<file path="src/rtl/pipe_pkg.sv">
// Shared types for the five-stage core pipeline registers: handshake state
// encoding, occupancy width and the packed payloads carried between stages.
package pipe_pkg;

  typedef enum logic [1:0] {
    PS_EMPTY = 2'b00,
    PS_ONE   = 2'b01,
    PS_FULL  = 2'b10
  } pipe_state_e;

  // Width of the entries-held count (0..2).
  localparam int unsigned OCC_W = 2;

  // IF/ID payload.
  typedef struct packed {
    logic [31:0] pc;
    logic [31:0] instr;
    logic        pred_taken;
  } if_id_t;

  // ID/EX payload.
  typedef struct packed {
    logic [31:0] pc;
    logic [31:0] rs1_val;
    logic [31:0] rs2_val;
    logic [31:0] imm;
    logic [4:0]  rd;
    logic [3:0]  alu_op;
    logic        alu_src_imm;
    logic        reg_we;
    logic        mem_re;
    logic        mem_we;
    logic [2:0]  funct3;
  } id_ex_t;

  // EX/MEM payload.
  typedef struct packed {
    logic [31:0] pc;
    logic [31:0] alu_res;
    logic [31:0] store_data;
    logic [4:0]  rd;
    logic        reg_we;
    logic        mem_re;
    logic        mem_we;
    logic [2:0]  funct3;
  } ex_mem_t;

  // MEM/WB payload.
  typedef struct packed {
    logic [31:0] wb_data;
    logic [4:0]  rd;
    logic        reg_we;
  } mem_wb_t;

  // Number of entries held in a given handshake state.
  function automatic logic [OCC_W-1:0] occ_of_state(input pipe_state_e s);
    logic [OCC_W-1:0] occ;
    occ = '0;
    case (s)
      PS_ONE:  occ = 2'd1;
      PS_FULL: occ = 2'd2;
      default: occ = '0;
    endcase
    return occ;
  endfunction

endpackage

</file>
<file path="src/rtl/sat_counter.sv">
// Saturating event counter: counts cycles with inc_i high, sticks at all-ones,
// cleared only by synchronous reset.
module sat_counter #(
  parameter int unsigned W = 16
) (
  input  logic         clk_i,
  input  logic         rst_i,
  input  logic         inc_i,
  output logic [W-1:0] cnt_o
);

  logic [W-1:0] cnt_q;
  logic [W-1:0] cnt_d;

  // Next count: advance on inc_i unless already saturated.
  always_comb begin
    cnt_d = cnt_q;
    if (inc_i && (cnt_q != '1)) begin
      cnt_d = cnt_q + 1'b1;
    end
  end

  // Counter register with synchronous active-high reset.
  always_ff @(posedge clk_i) begin
    if (rst_i) begin
      cnt_q <= '0;
    end else begin
      cnt_q <= cnt_d;
    end
  end

  assign cnt_o = cnt_q;

endmodule

</file>
<file path="src/rtl/pipe_stage_skid.sv">
// Generic elastic pipeline stage register: two entries (main + skid) under a
// valid/ready handshake with a registered in_ready_o, plus pipeline flush.
// Optional stall/bubble counters are built when PIPE_STAGE_PERF_EN is defined.
module pipe_stage_skid
  import pipe_pkg::*;
#(
  parameter int unsigned DATA_W         = 32,
  parameter bit          CLEAR_ON_FLUSH = 1'b1,
  parameter int unsigned CNT_W          = 16
) (
  input  logic              clk_i,
  input  logic              rst_i,
  input  logic              flush_i,
  input  logic              in_valid_i,
  output logic              in_ready_o,
  input  logic [DATA_W-1:0] in_data_i,
  output logic              out_valid_o,
  input  logic              out_ready_i,
  output logic [DATA_W-1:0] out_data_o,
  output logic [OCC_W-1:0]  occupancy_o
`ifdef PIPE_STAGE_PERF_EN
  ,
  output logic [CNT_W-1:0]  stall_cnt_o,
  output logic [CNT_W-1:0]  bubble_cnt_o
`endif
);

  if (DATA_W < 1) begin : g_bad_data_w
    $error("pipe_stage_skid: DATA_W must be at least 1");
  end
  if (CNT_W < 1) begin : g_bad_cnt_w
    $error("pipe_stage_skid: CNT_W must be at least 1");
  end

  pipe_state_e       state_q;
  pipe_state_e       state_d;
  logic [DATA_W-1:0] main_q;
  logic [DATA_W-1:0] main_d;
  logic [DATA_W-1:0] skid_q;
  logic [DATA_W-1:0] skid_d;
  logic              in_ready_q;
  logic              in_ready_d;

  logic              in_fire;
  logic              out_fire;
  logic              out_valid;

  assign out_valid = (state_q != PS_EMPTY);
  assign in_fire   = in_valid_i & in_ready_q;
  assign out_fire  = out_valid & out_ready_i;

  // Handshake state machine and payload steering; flush overrides the normal
  // moves, and in_ready is precomputed from the next state so it stays a flop.
  always_comb begin
    state_d = state_q;
    main_d  = main_q;
    skid_d  = skid_q;

    if (flush_i) begin
      // Any concurrent in_fire is accepted and dropped; out_fire is delivered.
      state_d = PS_EMPTY;
      if (CLEAR_ON_FLUSH) begin
        main_d = '0;
        skid_d = '0;
      end
    end else begin
      case (state_q)
        PS_EMPTY: begin
          if (in_fire) begin
            main_d  = in_data_i;
            state_d = PS_ONE;
          end
        end
        PS_ONE: begin
          if (in_fire && out_fire) begin
            main_d = in_data_i;
          end else if (in_fire) begin
            skid_d  = in_data_i;
            state_d = PS_FULL;
          end else if (out_fire) begin
            state_d = PS_EMPTY;
          end
        end
        PS_FULL: begin
          // in_ready is low here, so only the drain move is possible.
          if (out_fire) begin
            main_d  = skid_q;
            state_d = PS_ONE;
          end
        end
        default: begin
          state_d = PS_EMPTY;
        end
      endcase
    end

    in_ready_d = (state_d != PS_FULL);
  end

  // State, payload and ready registers with synchronous active-high reset.
  always_ff @(posedge clk_i) begin
    if (rst_i) begin
      state_q    <= PS_EMPTY;
      main_q     <= '0;
      skid_q     <= '0;
      in_ready_q <= 1'b1;
    end else begin
      state_q    <= state_d;
      main_q     <= main_d;
      skid_q     <= skid_d;
      in_ready_q <= in_ready_d;
    end
  end

  assign in_ready_o  = in_ready_q;
  assign out_valid_o = out_valid;
  assign out_data_o  = main_q;
  assign occupancy_o = occ_of_state(state_q);

`ifdef PIPE_STAGE_PERF_EN
  logic stall_inc;
  logic bubble_inc;

  // Classification uses the registered out_valid, so a flush cycle counts
  // according to what was presented before the flush.
  assign stall_inc  = out_valid & ~out_ready_i;
  assign bubble_inc = ~out_valid;

  sat_counter #(
    .W (CNT_W)
  ) u_stall_cnt (
    .clk_i (clk_i),
    .rst_i (rst_i),
    .inc_i (stall_inc),
    .cnt_o (stall_cnt_o)
  );

  sat_counter #(
    .W (CNT_W)
  ) u_bubble_cnt (
    .clk_i (clk_i),
    .rst_i (rst_i),
    .inc_i (bubble_inc),
    .cnt_o (bubble_cnt_o)
  );
`endif

endmodule

</file>
<file path="config.mk">
export PLATFORM = ihp-sg13g2
export DESIGN_NAME = pipe_stage_skid
export DESIGN_NICKNAME = d
export VERILOG_FILES = /design/src/rtl/pipe_pkg.sv /design/src/rtl/sat_counter.sv /design/src/rtl/pipe_stage_skid.sv
export SDC_FILE = /design/constraint.sdc
export NUM_CORES = 1
export LEC_CHECK = 0
export ABC_AREA = 0
export ABC_CLOCK_PERIOD_IN_PS = 900
export BUFFER_PORTS_ARGS = -buffer_cell sg13g2_buf_2
export CAP_MARGIN = 10
export CORE_ASPECT_RATIO = 1.75
export CORE_UTILIZATION = 51
export CTS_CLUSTER_DIAMETER = 60
export DETAILED_ROUTE_END_ITERATION = 10
export MAX_ROUTING_LAYER = Metal4
export PLACE_DENSITY = 0.78
export SYNTH_ARGS = -nofsm -noshare
export SYNTH_HDL_FRONTEND = slang
export SYNTH_SLANG_ARGS = --single-unit
</file>
<file path="constraint.sdc">
create_clock -name clk_i -period 0.9 [get_ports clk_i]
set_input_delay 0.045 -clock clk_i [delete_from_list [all_inputs] [get_ports clk_i]]
set_output_delay 0.045 -clock clk_i [all_outputs]
set_load 0.1 [all_outputs]
</file>
==> impl_metrics.csv, run 1 <==
group,metric,value,unit
power_and_ir_drop,power_density,855,mW/mm²
floorplanning,core_area,0.0126,mm²
setup_path,timing.critical_path.from_type,"flip-flop",
detailed_routing,wl_metal2,11.2,mm
setup_path,cpMaxStageDelayCell,"a221oi_1",
setup_path,timing.critical_path.to_type,"flip-flop",
sta,slew_headroom,88.9,%
yosys,synth-seq-cells,67,
sta,fanout_violations,1,
final_layout,mostFrequentLayoutCell,"buf_2",
sta,worst_clock_skew,0.00760,ns
cts,cts_root_buf,"buf_8",
yosys,synth.lib_cells_used.distinct,26,
yosys,post_synth_inst_count,383,
cts,cts.sinks,67,
floorplanning,fp-row-count,39,
run_status,run_status,"complete, but fails checks",
grt,globalRouteOverflowTotal,0,
final_layout,layout_common_cells,"90 x buf_2, 67 x tiehi, 64 x nand2_2, 64 x dfrbpq_1",
sta,final_hold_violation_count,0,
power_and_ir_drop,power.leakage,0.253,µW
floorplanning,io_pins,73,
setup_path,cp_common_cell,"buf_8",
final_layout,register_area,0.00329,mm²
cts,insertion_delay,0.30,ns
sta,final.period_utilization,136,%
grt,first_global_vias,3778,
hold_path,hp-class,"primary input to flip-flop",
sta,timing_max_transition_violations_final,0,
final_layout,ant_diodes,0,
detailed_routing,metal3_length,6.43,mm
setup_path,path_buf_inv,3,
yosys,seq_area_frac_synth,49.8,%
placed_design,gpl_congestion,0.599,
grt,grt_antenna_before_repair,0,
placed_design,place.port_buffers,72,
detailed_routing,detail_route.first_pass.iterations,5,
cts,h-tree-depth,4,
yosys,synth_area,0.00659,mm²
sta,maximum_frequency_from_static_timing_analysis,819,MHz
setup_path,path_delay_family,"buffers and inverters",
yosys,synth_largest_area_cell,"dfrbpq_1",
cts,clk_transition_reported_paths,0.03,ns
setup_path,worstPathMaxFanout,8,
setup_path,slowest_delay,0.26,ns
floorplanning,starting_density_of_the_core,52.3,%
hold_path,hold_path_depth,6,
setup_path,critical_path_arrival,1.38,ns
detailed_routing,avgRoutedWirePerCell,29.7,µm
floorplanning,dieArea,0.0224,mm²
sta,finalWorstPathRequiredPeriod,1.22,ns
detailed_routing,via_per_inst,6.04,
sta,setup_slack,-0.321,ns
final_layout,multi_input_combinational_cell_area,0.00305,mm²
setup_path,cp.required,1.06,ns
yosys,netlist_top_cells_area,"dfrbpq_1 50%, a221oi_1 7.0%, a21oi_2 6.6%",
yosys,yosys_warnings,1,
setup_path,worst_r2r_endpoint,"out_data_o[27]",
floorplanning,well_tap_count,0,
placed_design,dp_hpwl,10.7,mm
hold_path,hold_end,"out_data_o[1]",
detailed_routing,num_vias,3900,
final_layout,nNetsFinal,670,
setup_path,rr_worst_depth,6,
detailed_routing,violation_count_after_the_first_detailed_route_iteration,425,
final_layout,area_growth,60.5,%
cts,clock_tree_from_tritoncts,"done",
yosys,synthesis.area_per_instance,17.2,µm²
detailed_routing,metal4_length,1.58,mm
sta,grt_setup_unrepaired,"true",
setup_path,crit_path_cell_trace,"buf_1 -> nand3b_1 -> buf_8 -> buf_8 -> a221oi_1 -> nor3_1",
sta,actual_slew_at_the_worst_max_slew_pin,0.279,ns
detailed_routing,final_antenna_net_count,0,
cts,clock_tree_buf_depth,2,
hold_path,hold_path_startpoint,"in_valid_i",
detailed_routing,drt_drc_violations_left,0,
setup_path,reg2reg_from,"state_q[0]",
run_status,violations,"max-fanout violations, negative setup slack",
grt,groute.usage.overall,15.0,%
power_and_ir_drop,peakVddDrop,0.00820,V
floorplanning,die_width,121,µm
final_layout,fillerInstances,388,
grt,grt_start_max_net_pins,17,
yosys,post-synth-top-area-fraction,49.8,%
setup_path,critPathKind,"flip-flop to flip-flop",
flow_run,maxCapViolations,0,
yosys,synth_ff_type,"dfrbpq_1",
sta,finalSetupViolations,69,
setup_path,ff2ff_setup_slack,-0.32,ns
cts,tritoncts.num_buffers,17,
grt,grt_first_pass_wirelength,26.5,mm
power_and_ir_drop,report.power.total,9050,µW
floorplanning,die_height,185,µm
final_layout,final_layout_size_suffix_gt1_share,43.0,%
sta,fin_hold_ws,0.155,ns
detailed_routing,wl,19.2,mm
## synth_stat cells (2+ instances only)
library cell	count
dfrbpq_1	67
nand2_1	35
nand2b_1	34
nor2_1	33
a221oi_1	32
and2_1	32
nor3_1	32
nand2_2	31
a21oi_2	30
buf_2	17
buf_8	9
buf_1	6
a21oi_1	4
buf_4	4
nor2b_1	3
or2_1	3
nand3b_1	2
## area by class of cell
class	count	area share (%)
tie	67	4.60
multi-input combinational	277	28.8
clock inverter	13	0.669
timing repair buffer	201	27.4
sequential	67	31.1
inverter	2	0.223
clock buffer	19	7.22
## repair_timing
item | 4_1_cts | 5_1_grt
resized for setup | 87 | 40
endpoints found under the setup margin | 67 | 70
endpoints found under the hold margin | 33 | 0
pin swaps | 55 | 57
setup buffers | 17 | 9
hold buffers | 32 | 0
## worst reg2reg max path, delay by kind of cell, from the launching register on
family,cells,stage delay (ns)
simple gates,2,0.30
buf+inv,3,0.32
flops,1,0.20
compound gates,1,0.26
## power by group
group	internal, µW	switching [µW]
registers	4120	29.7
logic	416	609
clock network	2720	1150
## state kept, by name, summed over array words and instances (netlist names)
name,flops
state_q,2
in_ready_o,1
skid_q,32
out_data_o,32
## kinds of logic (layout without fill, tap and decap cells)
kind of cell    count (synthesis)  after routing  share of synthesized area (%)
other cells                     1             67                          0.110
buf+inv                        38            235                           7.35
flops                          67             67                           49.8
simple gates                  209            209                           28.1
mux                             1              1                          0.275
compound gates                 67             67                           14.3
## per-layer routing
| layer | GRT usage, % | part of all wire, % | up-vias |
|---|---|---|---|
| Metal5 | - | 0 | - |
| Metal4 | 1.12 | 8.2 | 0 |
| Metal3 | 13.2 | 34 | 246 |
| Metal2 | 31.2 | 58 | 1848 |
| Metal1 | - | - | 1806 |
## worst max path at each step
stage          slack, ns       start              to  cells after the start
4_1_cts            -0.12  state_q[0]  occupancy_o[1]                      6
3_3_place_gp       -0.08  state_q[0]   out_data_o[2]                      5
2_1_floorplan      -0.15  in_ready_o      skid_q[10]                      6
3_5_place_dp       -0.12  state_q[0]   out_data_o[2]                      6
6_report           -0.32  state_q[0]  out_data_o[27]                      6
5_1_grt            -0.36  state_q[0]  out_data_o[27]                      8
## per-stage QoR
| step | cell area (µm²) | worst slack [ns] | std cells | utilization [%] | setup TNS (ns) |
|---|---|---|---|---|---|
| 3_5_place_dp | 8250 | -0.117 | 563 | 65.5 | -3.81 |
| 3_3_place_gp | 8250 | -0.0764 | 563 | 65.5 | -1.23 |
| 5_1_grt | 10600 | -0.365 | 646 | 84.0 | -13.82 |
| 4_1_cts | 10300 | -0.124 | 640 | 81.4 | -4.24 |
| 6_report | 10600 | -0.321 | 646 | 84.0 | -10.74 |
| 2_1_floorplan | 7080 | -0.149 | 449 | - | -7.68 |
Power figures use the tool's default switching activity.
==> run 2, diff against run 1 <==
--- a/config.mk
+++ b/config.mk
@@ -6,15 +6,14 @@
 export NUM_CORES = 1
 export LEC_CHECK = 0
 export ABC_AREA = 0
-export ABC_CLOCK_PERIOD_IN_PS = 900
+export ABC_CLOCK_PERIOD_IN_PS = 1300
 export BUFFER_PORTS_ARGS = -buffer_cell sg13g2_buf_2
 export CAP_MARGIN = 10
-export CORE_ASPECT_RATIO = 1.75
-export CORE_UTILIZATION = 51
+export CORE_UTILIZATION = 56
 export CTS_CLUSTER_DIAMETER = 60
 export DETAILED_ROUTE_END_ITERATION = 10
 export MAX_ROUTING_LAYER = Metal4
-export PLACE_DENSITY = 0.78
+export PLACE_DENSITY = 0.82
 export SYNTH_ARGS = -nofsm -noshare
 export SYNTH_HDL_FRONTEND = slang
 export SYNTH_SLANG_ARGS = --single-unit
==> constraint.sdc (replaced) <==
create_clock -name clk_i -period 1.3 [get_ports clk_i]
set_input_delay 0.065 -clock clk_i [delete_from_list [all_inputs] [get_ports clk_i]]
set_output_delay 0.065 -clock clk_i [all_outputs]
set_load 0.1 [all_outputs]
==> impl_metrics.csv, run 2 (synthesis gave the netlist of run 1 again) <==
group,metric,value,unit
run_status,run_status,"complete, but fails checks",
run_status,violations,"max-fanout violations",
cts,h-tree-depth,4,
detailed_routing,via_per_inst,5.44,
cts,clock_tree_buf_depth,2,
floorplanning,well_tap_count,0,
floorplanning,starting_density_of_the_core,57.7,%
detailed_routing,detail_route.first_pass.iterations,5,
sta,final.period_utilization,91.4,%
sta,slew_headroom,90.1,%
grt,grt_first_pass_wirelength,22.1,mm
setup_path,cp.required,1.24,ns
detailed_routing,final_antenna_net_count,0,
sta,worst_clock_skew,0.00257,ns
cts,insertion_delay,0.33,ns
setup_path,timing.critical_path.from_type,"flip-flop",
detailed_routing,wl_metal2,7.71,mm
final_layout,area_growth,32.9,%
detailed_routing,metal4_length,713,µm
setup_path,timing.critical_path.to_type,"output port",
cts,clk_transition_reported_paths,0.03,ns
hold_path,hp-class,"primary input to flip-flop",
floorplanning,die_width,143,µm
grt,globalRouteOverflowTotal,0,
grt,groute.usage.overall,13.3,%
final_layout,ant_diodes,0,
grt,grt_antenna_before_repair,0,
power_and_ir_drop,power.leakage,0.229,µW
final_layout,nNetsFinal,631,
cts,tritoncts.num_buffers,17,
floorplanning,core_area,0.0114,mm²
placed_design,place.port_buffers,72,
detailed_routing,wl,13.6,mm
detailed_routing,metal3_length,5.21,mm
final_layout,fillerInstances,504,
grt,first_global_vias,3377,
cts,cts.sinks,67,
detailed_routing,avgRoutedWirePerCell,22.5,µm
cts,clock_tree_from_tritoncts,"done",
placed_design,dp_hpwl,10.1,mm
detailed_routing,violation_count_after_the_first_detailed_route_iteration,227,
sta,finalWorstPathRequiredPeriod,1.19,ns
hold_path,hold_path_startpoint,"out_ready_i",
detailed_routing,highest-signal-layer,"Metal4",
setup_path,critical_path_arrival,1.12,ns
power_and_ir_drop,power_density,569,mW/mm²
cts,cts_post_setup_buffers_inserted,0,
final_layout,final_util,76.6,%
detailed_routing,num_vias,3291,
sta,fanout_violations,1,
setup_path,ff2ff_setup_slack,0.13,ns
sta,grt_setup_unrepaired,"false",
power_and_ir_drop,report.power.total,4980,µW
sta,timing_max_transition_violations_final,0,
detailed_routing,drt_drc_violations_left,0,
final_layout,mostFrequentLayoutCell,"buf_2",
setup_path,startpoint,"state_q[1]",
floorplanning,die_height,143,µm
sta,finalSetupViolations,0,
hold_path,hold_path_depth,3,
floorplanning,io_pins,73,
sta,final_hold_violation_count,0,
setup_path,rr_worst_depth,5,
cts,cts_root_buf,"buf_4",
floorplanning,fp-row-count,28,
sta,maximum_frequency_from_static_timing_analysis,842,MHz
setup_path,reg2reg_from,"state_q[1]",
final_layout,final_layout_size_suffix_gt1_share,28.3,%
grt,grt_start_max_net_pins,17,
placed_design,gpl_congestion,0.606,
setup_path,worstPathMaxFanout,8,
final_layout,layout_common_cells,"80 x buf_2, 67 x dfrbpq_1, 67 x tiehi, 42 x buf_1, 35 x nand2_1",
sta,actual_slew_at_the_worst_max_slew_pin,0.248,ns
power_and_ir_drop,peakVddDrop,0.00816,V
setup_path,critPathKind,"flip-flop to output port",
sta,timing.setup.tns,0,ns
flow_run,maxCapViolations,0,
floorplanning,dieArea,0.0206,mm²
## run 2: cell count changes in the layout (fill, tap and decap cells not counted), sizes merged
cell and delta:
buf -41
## run 2: cell type report
type	count	area, µm²	share of cell area, %
clock inverter	13	70.8	0.808
tie	67	486	5.55
inverter	2	16.3	0.186
clock buffer	17	392	4.48
multi-input combinational	277	2820	32.2
timing repair buffer	162	1690	19.3
sequential	67	3280	37.5
## run 2: repair_timing
action / 4_1_cts / 5_1_grt
hold buffers: 32 / 0
hold endpoints to repair: 53 / 0
setup endpoints to repair: 1 / 5
resized for setup: 2 / 4
## run 2: path summary, 6_finish.rpt
path,endpoint
max,occupancy_o[1]
min,in_ready_o
max reg2reg,skid_q[29]
min reg2reg,skid_q[16]
## run 2: worst max-delay path, cell delays in order (launching register included)
cell and delay (ns):
dfrbpq_1 0.27, nand2b_2 0.10, inv_4 0.06, buf_1 0.11
buf_4 0.14, buf_8 0.12
## run 2: report_power, final
group / internal [µW] / switching, µW
combinational: 206 / 360
sequential: 2850 / 17.7
clock: 956 / 592
total: 4010 / 969
## run 2: layer usage
layer	vias to the layer above	GRT usage (%)
Metal4	0	0
Metal5	-	-
Metal2	1441	26.7
Metal3	121	13.3
Metal1	1729	-
## run 2: through the flow
stage	hold WS [ns]	setup WS [ns]	std cells	instance area [µm²]
CTS	0.0327	0.0321	605	8740
floorplan	0.164	0.0651	449	7070
global route	0.0313	0.00307	605	8760
detailed placement	0.243	0.130	543	7740
finish	0.0423	0.112	605	8760
global placement	0.237	0.202	543	7740
==> run 3, diff against run 2 <==
--- a/config.mk
+++ b/config.mk
@@ -9,11 +9,10 @@
 export ABC_CLOCK_PERIOD_IN_PS = 1300
 export BUFFER_PORTS_ARGS = -buffer_cell sg13g2_buf_2
 export CAP_MARGIN = 10
-export CORE_UTILIZATION = 56
+export CORE_UTILIZATION = 30
 export CTS_CLUSTER_DIAMETER = 60
 export DETAILED_ROUTE_END_ITERATION = 10
 export MAX_ROUTING_LAYER = Metal4
-export PLACE_DENSITY = 0.82
 export SYNTH_ARGS = -nofsm -noshare
 export SYNTH_HDL_FRONTEND = slang
 export SYNTH_SLANG_ARGS = --single-unit
==> impl_metrics.csv, run 3 (synthesis gave the netlist of run 1 again) <==
group,metric,value,unit
run_status,run_status,"complete, but fails checks",
run_status,violations,"max-fanout violations",
sta,timing_max_transition_violations_final,0,
power_and_ir_drop,p_switching,1130,µW
detailed_routing,detail_route.first_pass.iterations,4,
placed_design,placement.cell_area,0.00772,mm²
hold_path,hp-class,"primary input to flip-flop",
power_and_ir_drop,netSwitchingFraction,18.7,%
grt,globalRoutemetal2Util,14.8,%
sta,maximum_frequency_from_static_timing_analysis,864,MHz
sta,slew_headroom,89.0,%
sta,grt_setup_unrepaired,"false",
setup_path,critPathKind,"flip-flop to flip-flop",
final_layout,nNetsFinal,629,
grt,grt_first_pass_wirelength,22.1,mm
sta,final_hold_violation_count,0,
setup_path,cp.required,1.45,ns
cts,clock_tree_buf_depth,2,
power_and_ir_drop,report.power.total,6050,µW
flow_run,maxCapViolations,0,
power_and_ir_drop,peakVddDrop,0.0141,V
final_layout,area_growth,37.7,%
floorplanning,starting_density_of_the_core,31.0,%
power_and_ir_drop,clock_power_share,43.4,%
setup_path,timing.critical_path.from_type,"flip-flop",
grt,groute.usage.overall,8.04,%
detailed_routing,metal3_length,5.90,mm
floorplanning,die_height,183,µm
setup_path,worstPathMaxFanout,8,
setup_path,timing.critical_path.to_type,"flip-flop",
setup_path,critical_path_arrival,1.31,ns
floorplanning,well_tap_count,0,
cts,h-tree-depth,4,
grt,global_route.usage.metal4,0.120,%
cts,cts.sinks,67,
grt,grt_antenna_before_repair,0,
detailed_routing,num_vias,3142,
cts,clock_tree_from_tritoncts,"done",
sta,actual_slew_at_the_worst_max_slew_pin,0.277,ns
power_and_ir_drop,design_internal_power,4920,µW
final_layout,postLayoutCellArea,0.00907,mm²
detailed_routing,final_antenna_net_count,0,
grt,global_route.peak_usage_layer,"Metal2",
final_layout,fillerInstances,1302,
placed_design,gpl_congestion,0.609,
power_and_ir_drop,power.leakage,0.821,µW
grt,first_global_vias,3370,
detailed_routing,via_per_inst,5.21,
cts,insertion_delay,0.29,ns
floorplanning,die_width,183,µm
floorplanning,io_pins,73,
cts,clk_transition_reported_paths,0.03,ns
power_and_ir_drop,combinational_cell_fraction_of_total_power,9.2,%
detailed_routing,violation_count_after_the_first_detailed_route_iteration,181,
detailed_routing,wl_metal2,7.63,mm
sta,fanout_violations,1,
grt,groute.layer.metal3.usage,8.92,%
final_layout,final_layout_size_suffix_gt1_share,27.2,%
grt,globalRouteOverflowTotal,0,
detailed_routing,wl,13.8,mm
cts,cts_root_buf,"buf_8",
detailed_routing,avgRoutedWirePerCell,23.0,µm
placed_design,place.port_buffers,72,
detailed_routing,drt_drc_violations_left,0,
final_layout,ant_diodes,0,
sta,worst_clock_skew,0.00429,ns
grt,grt_start_max_net_pins,17,
detailed_routing,metal4_length,315,µm
final_layout,layout_common_cells,"78 x buf_2, 67 x dfrbpq_1, 67 x tiehi, 47 x buf_1, 35 x nand2_1",
power_and_ir_drop,power_frac_seq,47.4,%
sta,finalWorstPathRequiredPeriod,1.16,ns
sta,final.period_utilization,89.0,%
cts,tritoncts.num_buffers,17,
sta,timing.setup.tns,0,ns
floorplanning,dieArea,0.0336,mm²
final_layout,mostFrequentLayoutCell,"buf_2",
floorplanning,fp-row-count,38,
sta,finalSetupViolations,0,
power_and_ir_drop,power_density,667,mW/mm²
placed_design,dp_hpwl,10.9,mm
floorplanning,core_area,0.0212,mm²
cts,cts_post_setup_buffers_inserted,0,
run 3: cell count changes in the layout (fill, tap and decap cells not counted), sizes merged:
cell and delta:
buf -2
run 3: stage by stage:
stage | utilization [%] | hold slack (ns) | setup WS, ns | instances
detailed placement | 36.4 | 0.244 | 0.146 | 541
CTS | 42.7 | 0.0515 | 0.0976 | 603
finish | 42.7 | 0.0609 | 0.143 | 603
global placement | 36.4 | 0.241 | 0.200 | 541
global route | 42.7 | 0.0497 | 0.00968 | 603
floorplan | - | 0.164 | 0.0651 | 449
run 3: power by group through the flow:
stage               logic [µW]  registers (µW)  clock network (µW)
finish                     557            2870                2630
global route               603            2870                2770
CTS                        560            2870                2670
detailed placement         499            2890                   0
global placement           494            2890                   0
floorplan                  231            3040                   0
run 3: metal layers:
layer / vias to the layer above / part of all wire (%)
Metal1: 1719 / -
Metal2: 1370 / 55
Metal3: 53 / 43
Metal4: 0 / 2.3
Metal5: - / 0
run 3: final timing paths:
| path | start | endpoint | slack [ns] | depth (start not counted) |
|---|---|---|---|---|
| min | out_ready_i | in_ready_o | 0.06 | 3 |
| min reg2reg | skid_q[14] | skid_q[14] | 0.30 | 2 |
| max | state_q[1] | out_data_o[9] | 0.14 | 7 |
| max reg2reg | state_q[1] | out_data_o[9] | 0.14 | 7 |
run 3: what timing repair did:
item	in CTS	in global routing
endpoints found under the hold margin	32	0
resized for setup	0	1
hold buffers	32	0
setup endpoints to repair	0	1
run 3: worst max-delay path, cell delays in order (launching register included):
cell and delay, ns:
dfrbpq_1 0.26, nand3b_1 0.13, buf_2 0.13, buf_1 0.15, buf_1 0.14, nand2b_1 0.05, nor2_1 0.03, nor3_1 0.11
run 3: layout make-up:
type | instances | area (µm²) | share of cell area [%]
clock buffers | 17 | 749 | 8.26
repair buffers | 160 | 1650 | 18.1
tie cells | 67 | 486 | 5.36
inverters | 2 | 16.3 | 0.180
flip-flops and latches | 67 | 3280 | 36.2
clock inverters | 13 | 70.8 | 0.780
multi-input cells | 277 | 2820 | 31.1
